<file path="src/rtl/pc_fetch_ctrl_pkg.sv">
// pc_fetch_ctrl_pkg: shared types and defaults for the IF-stage fetch controller
package pc_fetch_ctrl_pkg;
  typedef enum logic [1:0] {BOOT = 2'd0, RUN = 2'd1, REDIR = 2'd2} state_t;
  typedef enum logic [1:0] {NXT_HOLD, NXT_STEP, NXT_TGT, NXT_SAVED} nxt_sel_t;
  localparam logic [31:0] RESET_VECTOR_DEF = 32'h0000_0000;
  localparam logic [31:0] PC_STEP_DEF = 32'd4;
  function automatic logic [31:0] align_word(input logic [31:0] a);
    return {a[31:2], 2'b00};
  endfunction
endpackage

</file>
<file path="src/rtl/pc_next_sel.sv">
// pc_next_sel: next-PC mux choosing hold, sequential step, aligned branch target or saved target
module pc_next_sel
  import pc_fetch_ctrl_pkg::*;
#(
  parameter logic [31:0] PC_STEP = PC_STEP_DEF
) (
  input  logic [31:0] pc,
  input  logic [31:0] target,
  input  logic [31:0] saved,
  input  nxt_sel_t    sel,
  output logic [31:0] pc_nxt
);
  // select the address loaded into the PC at the next edge
  always_comb
    pc_nxt = sel == NXT_STEP  ? pc + PC_STEP :
             sel == NXT_TGT   ? align_word(target) :
             sel == NXT_SAVED ? saved : pc;
endmodule

</file>
<file path="src/rtl/pc_fetch_ctrl.sv">
// pc_fetch_ctrl: program counter, fetch request and IF/ID, ID/EX flush/hold control
module pc_fetch_ctrl
  import pc_fetch_ctrl_pkg::*;
#(
  parameter logic [31:0] RESET_VECTOR = RESET_VECTOR_DEF,
  parameter logic [31:0] PC_STEP = PC_STEP_DEF
) (
  input  logic        clk,
  input  logic        reset,
  input  logic        pc_sel,
  input  logic [31:0] branch_target,
  input  logic        stall,
  input  logic        dmem_busywait,
  input  logic        imem_busywait,
  output logic        imem_read,
  output logic [31:0] pc_out,
  output logic [31:0] pc_plus4_out,
  output logic        instr_valid,
  output logic        if_id_hold,
  output logic        if_id_flush,
  output logic        id_ex_flush
);
  state_t      state, nxt_state;
  nxt_sel_t    sel;
  logic        save_en;
  logic [31:0] saved, pc_nxt;
  logic        frz, redir;
  assign frz = dmem_busywait;
  assign redir = pc_sel & ~frz;
  assign pc_plus4_out = pc_out + PC_STEP;
  pc_next_sel #(.PC_STEP(PC_STEP)) u_next (
    .pc     (pc_out),
    .target (branch_target),
    .saved  (saved),
    .sel    (sel),
    .pc_nxt (pc_nxt)
  );
  // state, PC and saved redirect target; the saved target is kept word aligned
  always_ff @(posedge clk)
    if (reset) begin
      state  <= BOOT;
      pc_out <= RESET_VECTOR;
      saved  <= '0;
    end else begin
      state  <= nxt_state;
      pc_out <= pc_nxt;
      if (save_en) saved <= align_word(branch_target);
    end
  // next state and PC source; a data-memory freeze holds everything
  always_comb begin
    nxt_state = state;
    sel = NXT_HOLD;
    save_en = 1'b0;
    if (!frz)
      case (state)
        BOOT: nxt_state = RUN;
        RUN:
          if (redir) begin
            save_en = imem_busywait;
            nxt_state = imem_busywait ? REDIR : RUN;
            sel = imem_busywait ? NXT_HOLD : NXT_TGT;
          end else if (!stall && !imem_busywait) sel = NXT_STEP;
        REDIR: begin
          save_en = redir;
          nxt_state = imem_busywait ? REDIR : RUN;
          sel = imem_busywait ? NXT_HOLD : redir ? NXT_TGT : NXT_SAVED;
        end
        default: nxt_state = BOOT;
      endcase
  end
  // fetch request, valid and pipeline-register controls decoded from state and inputs
  always_comb begin
    imem_read = 1'b0;
    instr_valid = 1'b0;
    if_id_hold = 1'b0;
    if_id_flush = 1'b1;
    id_ex_flush = 1'b0;
    if (reset) id_ex_flush = 1'b1;
    else
      case (state)
        RUN: begin
          imem_read = 1'b1;
          id_ex_flush = redir;
          if_id_flush = redir | (~frz & ~stall & imem_busywait);
          if_id_hold = ~redir & (frz | stall);
          instr_valid = ~redir & ~frz & ~stall & ~imem_busywait;
        end
        REDIR: begin
          imem_read = 1'b1;
          id_ex_flush = redir;
        end
        default: ;
      endcase
  end
endmodule

</file>
<file path="config.mk">
export PLATFORM = ihp-sg13g2
export DESIGN_NAME = pc_fetch_ctrl
export DESIGN_NICKNAME = d
export VERILOG_FILES = /design/src/rtl/pc_fetch_ctrl_pkg.sv /design/src/rtl/pc_next_sel.sv /design/src/rtl/pc_fetch_ctrl.sv
export SDC_FILE = /design/constraint.sdc
export NUM_CORES = 1
export LEC_CHECK = 0
export BUFFER_PORTS_ARGS = -buffer_cell sg13g2_buf_2
export CORE_MARGIN = 24
export CORE_UTILIZATION = 56
export DETAILED_ROUTE_END_ITERATION = 16
export GPL_TIMING_DRIVEN = 0
export PLACE_DENSITY = 0.89
export SETUP_SLACK_MARGIN = 0.3
export SLEW_MARGIN = 20
export SYNTH_ARGS = -nofsm -noshare
export SYNTH_HDL_FRONTEND = slang
export SYNTH_SLANG_ARGS = --single-unit
</file>
<file path="constraint.sdc">
create_clock -name clk -period 1.7 [get_ports clk]
set_input_delay 0.17 -clock clk [delete_from_list [all_inputs] [get_ports clk]]
set_output_delay 0.17 -clock clk [all_outputs]
set_load 0.02 [all_outputs]
</file>
==> reports/results.tsv, run 1 <==
metric	value	unit
via_per_inst	7.61	
wl	39900	um
drv_fanout	1	
hp-class	input port to register	
reg2reg_from	pc_out[12]$_SDFFE_PP0P_	
cap_violations	0	
grt_pass1_vias	5759	
diodes	0	
tightest_slew	0.327	ns
cts_tree	done	
hold_viol	0	
period_needed	2.23	ns
reg2reg_slack	-0.53	ns
grt.total_usage	14.1	%
fp.dieH	167	um
p_total	0.00380	W
fillers	201	
cts.clk_slew.worst_paths	0.04	ns
holdPathEnd	saved[26]$_SDFFE_PP0P_	
slew_violations	0	
clockBufferDepth	2	
endpoint_kind	register	
max-slew-margin-rel	87.0	%
hold_path_startpoint	branch_target[26]	
worst_hold_slack	0.00404	ns
io_buffers	96	
root_buffer	buf_4	
ys_seq_area_share	38.6	%
wl_per_cell	43.2	um
cts_sinks	62	
row_count	30	
drc	0	
start_util	58.7	%
setup_slack	-0.525	ns
fmax	0.449	GHz
arrival	2.43	ns
antenna_found_initial	0	
ant_nets	0	
numCtsBuffers	17	
grt_pass1_wl	43800	um
grt-ovfl-total	0	
pwr_density_cell	299	nW/um^2
whs_path_depth	3	
final_nets	950	
fin_crit_sh	131	%
synth.avg_cell_area	14.4	um^2
required	1.90	ns
syn_inst	545	
synth.distinct_cells	34	
final_util	95.1	%
pre_cts_slack	-0.0654	ns
r2r_cells	15	
grt_setup_unrepaired	true	
skew	0.0109	ns
grtUsagemetal4	5.60	%
status	complete, but fails checks	
dp_hpwl	16600	um
clk_latency	0.36	ns
violations	fanout limit, setup timing	
grt_max_degree	17	
stdcell_count	925	
peakVddDrop	5.41	mV
grt_busiest_layer	Metal2	
cp-start-kind	register	
areaGrowthSynthToFinish	62.0	%
crit_fanout	5	
dp_cells	736	
p_leak	207	nW
core	13400	um^2
synth_area	7870	um^2
routabilityCongestion	0.522	
yosysWarnings	1	
n_tap_cell	0	
grt_util_metal2	33.9	%
setup_violations	37	
firstDrtPassIters	5	
use_metal3	19.2	%
io_pins	107	
num_vias	7043	
drtIter0Drc	1199	
timing.rr.end	pc_out[17]$_SDFFE_PP0P_	
h-tree-depth	4	
path_class	register to register	
drive_gt1_share	30.7	%
die_w	167	um
yosys_register_bits	62	
die_area	27700	um^2
[worst max-delay path by stage]
stage / from / end / slack [ns] / cells past startpoint
floorplan: pc_out[14]$_SDFFE_PP0P_ / pc_plus4_out[26] / 0.30 / 6
global placement: pc_out[9]$_SDFFE_PP0P_ / pc_plus4_out[29] / 0.12 / 7
detailed placement: imem_busywait / pc_out[14]$_SDFFE_PP0P_ / -0.07 / 10
CTS: pc_out[9]$_SDFFE_PP0P_ / pc_plus4_out[30] / -0.16 / 10
global route: pc_out[12]$_SDFFE_PP0P_ / pc_out[17]$_SDFFE_PP0P_ / -0.51 / 15
finish: pc_out[12]$_SDFFE_PP0P_ / pc_out[17]$_SDFFE_PP0P_ / -0.53 / 15
[layer usage]
metal / wire [um] / vias to the layer above
Metal1: - / 2615
Metal2: 15200 / 3204
Metal3: 14900 / 1055
Metal4: 9060 / 169
Metal5: 777 / -
[registers in the layout, summed over array words and instances, names as in the netlist]
signal  count
saved      30
state       2
pc_out     30
[synth_stat cells (all sizes together)]
master  number  area (um^2)
xor2         7          102
nor4         9          109
nand3b       1         12.7
a21o         5         63.5
and2        17          154
nand2       81          595
a21oi       63          572
and4         8          116
nor2        30          218
o21ai       38          345
nor2b        9         81.6
nand2b       8         72.6
xnor2       23          334
nand3       11         99.8
tiehi        1         7.26
and3         3         38.1
buf         63          584
nand4       11          120
nor3        17          161
a22oi       14          152
mux2        34          617
dfrbpq      62         3040
or2          3         27.2
or3          1         12.7
tielo        1         7.26
inv         15         81.6
a221oi      10          145
[stage by stage]
stage,TNS [ns],area (um^2)
global route,-11.46,12700
floorplan,0,8360
global placement,0,9230
detailed placement,-0.154,9460
finish,-9.49,12700
CTS,-1.33,11200
[worst max-delay path, cell delays in order (launching register included)]
cell      delay (ns)
dfrbpq_1        0.26
nand4_1         0.15
buf_2           0.14
buf_2           0.10
nor4_2          0.21
buf_4           0.18
buf_8           0.08
xor2_1          0.20
buf_1           0.13
buf_1           0.08
buf_1           0.09
buf_1           0.10
buf_1           0.09
buf_2           0.09
nor2_2          0.03
o21ai_1         0.14
[layout make-up]
cell class	count	area [um^2]	share of cell area, %
timing repair buffer	284	3300	25.9
buffer	63	927	7.28
multi-input combinational	403	4410	34.6
sequential	62	3050	24.0
clock inverter	2	10.9	0.0854
tie	66	479	3.76
inverter	15	81.6	0.641
clock buffer	30	486	3.82
[power by group]
| part | switching, W | total, W | internal (W) |
|---|---|---|---|
| clock | 0.000606 | 0.00141 | 0.000802 |
| combinational | 0.000222 | 0.000384 | 0.000162 |
| sequential | 0.0000127 | 0.00201 | 0.00200 |
| total | 0.000841 | 0.00380 | 0.00296 |
[cell families (layout without fill, tap and decap cells)]
kind of cell           Yosys count  count (layout)  synth area share (%)
AND/OR/NAND/NOR                209             209                  23.1
AO/OA/AOI/OAI                  130             130                  16.2
buffers and inverters           78             394                  8.47
flip-flops                      62              62                  38.6
multiplexers                    34              34                  7.84
XOR/XNOR                        30              30                  5.54
other                            2              66                 0.185
[cell usage in the layout, fill, tap and decap left out, types with 8 or more instances in the layout]
cell type,instances
nand2_1,73
xnor2_1,23
a21oi_2,13
inv_1,17
nor2_2,8
buf_4,13
and4_1,8
buf_2,136
o21ai_1,38
a221oi_1,10
nand4_1,11
mux2_1,33
and2_1,16
dfrbpq_2,8
nor2_1,22
nand2_2,8
nand3_1,11
a21oi_1,50
dlygate4sd3_1,8
buf_16,14
tiehi,62
nor3_2,11
nor2b_1,9
dfrbpq_1,54
buf_8,63
buf_1,143
a22oi_1,14
[repair_timing]
action                                  in CTS  in global routing
gates resized for setup                     93                136
hold buffers                                 0                  8
cloned                                       0                  0
pin swaps                                   32                 59
endpoints found under the setup margin      57                 84
hold endpoints to repair                     0                  8
setup buffers                               89                 60
No activity file was read; power rests on OpenSTA's default activity.
==> run 2: changes to the inputs <==
--- a/config.mk
+++ b/config.mk
@@ -7,10 +7,11 @@
 export LEC_CHECK = 0
 export BUFFER_PORTS_ARGS = -buffer_cell sg13g2_buf_2
 export CORE_MARGIN = 24
-export CORE_UTILIZATION = 56
+export CORE_UTILIZATION = 57
+export CTS_BUF_LIST = sg13g2_buf_4
 export DETAILED_ROUTE_END_ITERATION = 16
 export GPL_TIMING_DRIVEN = 0
-export PLACE_DENSITY = 0.89
+export PLACE_DENSITY = 0.91
 export SETUP_SLACK_MARGIN = 0.3
 export SLEW_MARGIN = 20
 export SYNTH_ARGS = -nofsm -noshare
==> run 2 against run 1 <==
- the run still ends with fanout limit, setup timing unresolved
- hold slack better by 0.048 ns
- flip-flop and latch count stayed put
- clock-buffer cell count is 13 lower
- routed wire length is 7.9% lower
- sequential share of layout area is 1.0 points higher
- core utilization is 2.9 points lower
- clock skew is 0.015 ns higher
- die area is 1.3% lower
- global-route usage hardly changed
- sequential power hardly changed
- critical path type is now register to output pin
- critical endpoint is now pc_plus4_out[27]
- largest power group unchanged
==> reports/results.tsv, run 2 (synthesized netlist as in run 1, its figures left out) <==
metric	value	unit
timing.rr.end	pc_out[21]$_SDFFE_PP0P_	
placed_area	9460	um^2
hold_viol	0	
reg2reg_from	pc_out[2]$_SDFFE_PP0P_	
crit_fanout	7	
setup_slack	-0.389	ns
dr_wl_metal4	8100	um
required	1.53	ns
drc	0	
peakVddDrop	4.22	mV
multi_input_area	4460	um^2
ff_latch_area	3060	um^2
violations	fanout limit, setup timing	
clk_latency	0.32	ns
dp_cells	736	
fin_crit_sh	123	%
final_common_cell	buf_2	
grt_setup_unrepaired	true	
wl_per_cell	41.1	um
grt-ovfl-total	0	
max-slew-margin-rel	81.5	%
cts_sinks	62	
fin_tns_setup	-5.40	ns
reg.largest.list	pc_out (30), saved (30), state (2)	
final_util	92.2	%
pwr_density_cell	267	nW/um^2
grt_util_metal2	34.7	%
final_nets	919	
clockBufferDepth	2	
cts.clk_slew.worst_paths	0.06	ns
n_tap_cell	0	
die_area	27400	um^2
grt_busiest_layer	Metal2	
io_pins	107	
cts_tree	done	
dp_hpwl	16600	um
setup_violations	27	
drive_gt1_share	33.7	%
fillers	299	
cp-start-kind	register	
endpoint_kind	output pin	
drt-metal2-wl	14000	um
die_w	165	um
diodes	0	
areaGrowthSynthToFinish	55.7	%
reg2reg_slack	-0.30	ns
drv_fanout	1	
num_vias	6658	
numCtsBuffers	17	
hp-class	input port to register	
period_needed	2.09	ns
ant_nets	0	
row_count	30	
stdcell_count	894	
antenna_found_initial	0	
slew_violations	0	
grt_pass1_vias	5504	
p_total	0.00327	W
cap_violations	0	
core	13300	um^2
h-tree-depth	4	
skew	0.0260	ns
design_area	12200	um^2
grt_pass1_wl	41700	um
routabilityCongestion	0.505	
status	complete, but fails checks	
start_util	59.2	%
grt_max_degree	17	
use_metal3	19.4	%
firstDrtPassIters	5	
wl	36800	um
io_buffers	96	
p_leak	206	nW
r2r_cells	17	
path_class	register to output pin	
wl_metal3	14000	um
root_buffer	buf_4	
grtUsagemetal4	4.47	%
final_cell_mix	142 x buf_2, 103 x buf_1, 67 x nand2_1	
drtIter0Drc	1161	
arrival	1.92	ns
tightest_slew	0.465	ns
fp.dieH	165	um
grt.total_usage	14.1	%
endpoint	pc_plus4_out[27]	
crit_path_start	pc_out[6]$_SDFFE_PP0P_	
via_per_inst	7.45	
fmax	0.479	GHz
-- run 2: cell types whose count changed in the layout (fill, tap and decap cells not counted), moves of 3 or more --
cell | before | now
buf_8 | 63 | 48
buf_16 | 14 | 11
nand2_2 | 8 | 14
dlygate4sd3_1 | 8 | 0
buf_4 | 13 | 29
buf_1 | 143 | 103
buf_2 | 136 | 142
dfrbpq_1 | 54 | 50
dfrbpq_2 | 8 | 12
inv_1 | 17 | 30
nand2_1 | 73 | 67
-- run 2: final cells by class --
type | instances | area share (%)
Tie cell | 66 | 3.91
Timing Repair Buffer | 253 | 23.9
Buffer | 63 | 7.44
Multi-Input combinational cell | 403 | 36.4
Sequential cell | 62 | 25.0
Inverter | 15 | 0.667
Clock inverter | 15 | 0.667
Clock buffer | 17 | 2.01
-- run 2: worst max-delay path: stages (launching register included) --
cell      delay (ns)
dfrbpq_1        0.21
buf_4           0.13
nand3_1         0.09
buf_2           0.15
or3_1           0.19
buf_2           0.12
buf_8           0.09
buf_8           0.07
buf_16          0.07
nor3_2          0.15
xor2_1          0.19
buf_2           0.14
-- run 2: metrics by stage --
step                      setup slack (ns)  hold slack [ns]
final                               -0.389           0.0516
after global routing                -0.507           0.0312
after CTS                           -0.129           0.0467
after detailed placement            -0.116            0.290
after global placement               0.121            0.286
after floorplan                      0.304            0.276
-- run 2: repair_timing --
action                                  4_1_cts  5_1_grt
setup buffers                                75       51
pin swaps                                    30       56
endpoints found under the setup margin       81       83
gates resized for setup                      99      144
hold buffers                                  0        0
-- run 2: worst min-delay path by stage --
stage | depth (start not counted) | to | from
after detailed placement | 2 | saved[13]$_SDFFE_PP0P_ | saved[13]$_SDFFE_PP0P_
after global placement | 2 | saved[16]$_SDFFE_PP0P_ | saved[16]$_SDFFE_PP0P_
after CTS | 3 | saved[24]$_SDFFE_PP0P_ | branch_target[24]
after global routing | 3 | saved[5]$_SDFFE_PP0P_ | branch_target[5]
after floorplan | 2 | saved[10]$_SDFFE_PP0P_ | branch_target[10]
final | 3 | saved[5]$_SDFFE_PP0P_ | branch_target[5]
-- run 2: report_power, final --
part           total, W  switching (W)  internal (W)
Combinational  0.000358       0.000212      0.000145
Clock          0.000907       0.000515      0.000392
Sequential      0.00201      0.0000127       0.00199
Total           0.00327       0.000740       0.00253
-- run 2: routing by layer --
| layer | vias to the layer above | part of all wire [%] |
|---|---|---|
| Metal1 | 2543 | - |
| Metal2 | 3012 | 38 |
| Metal3 | 1012 | 38 |
| Metal4 | 91 | 22 |
| Metal5 | - | 1.7 |
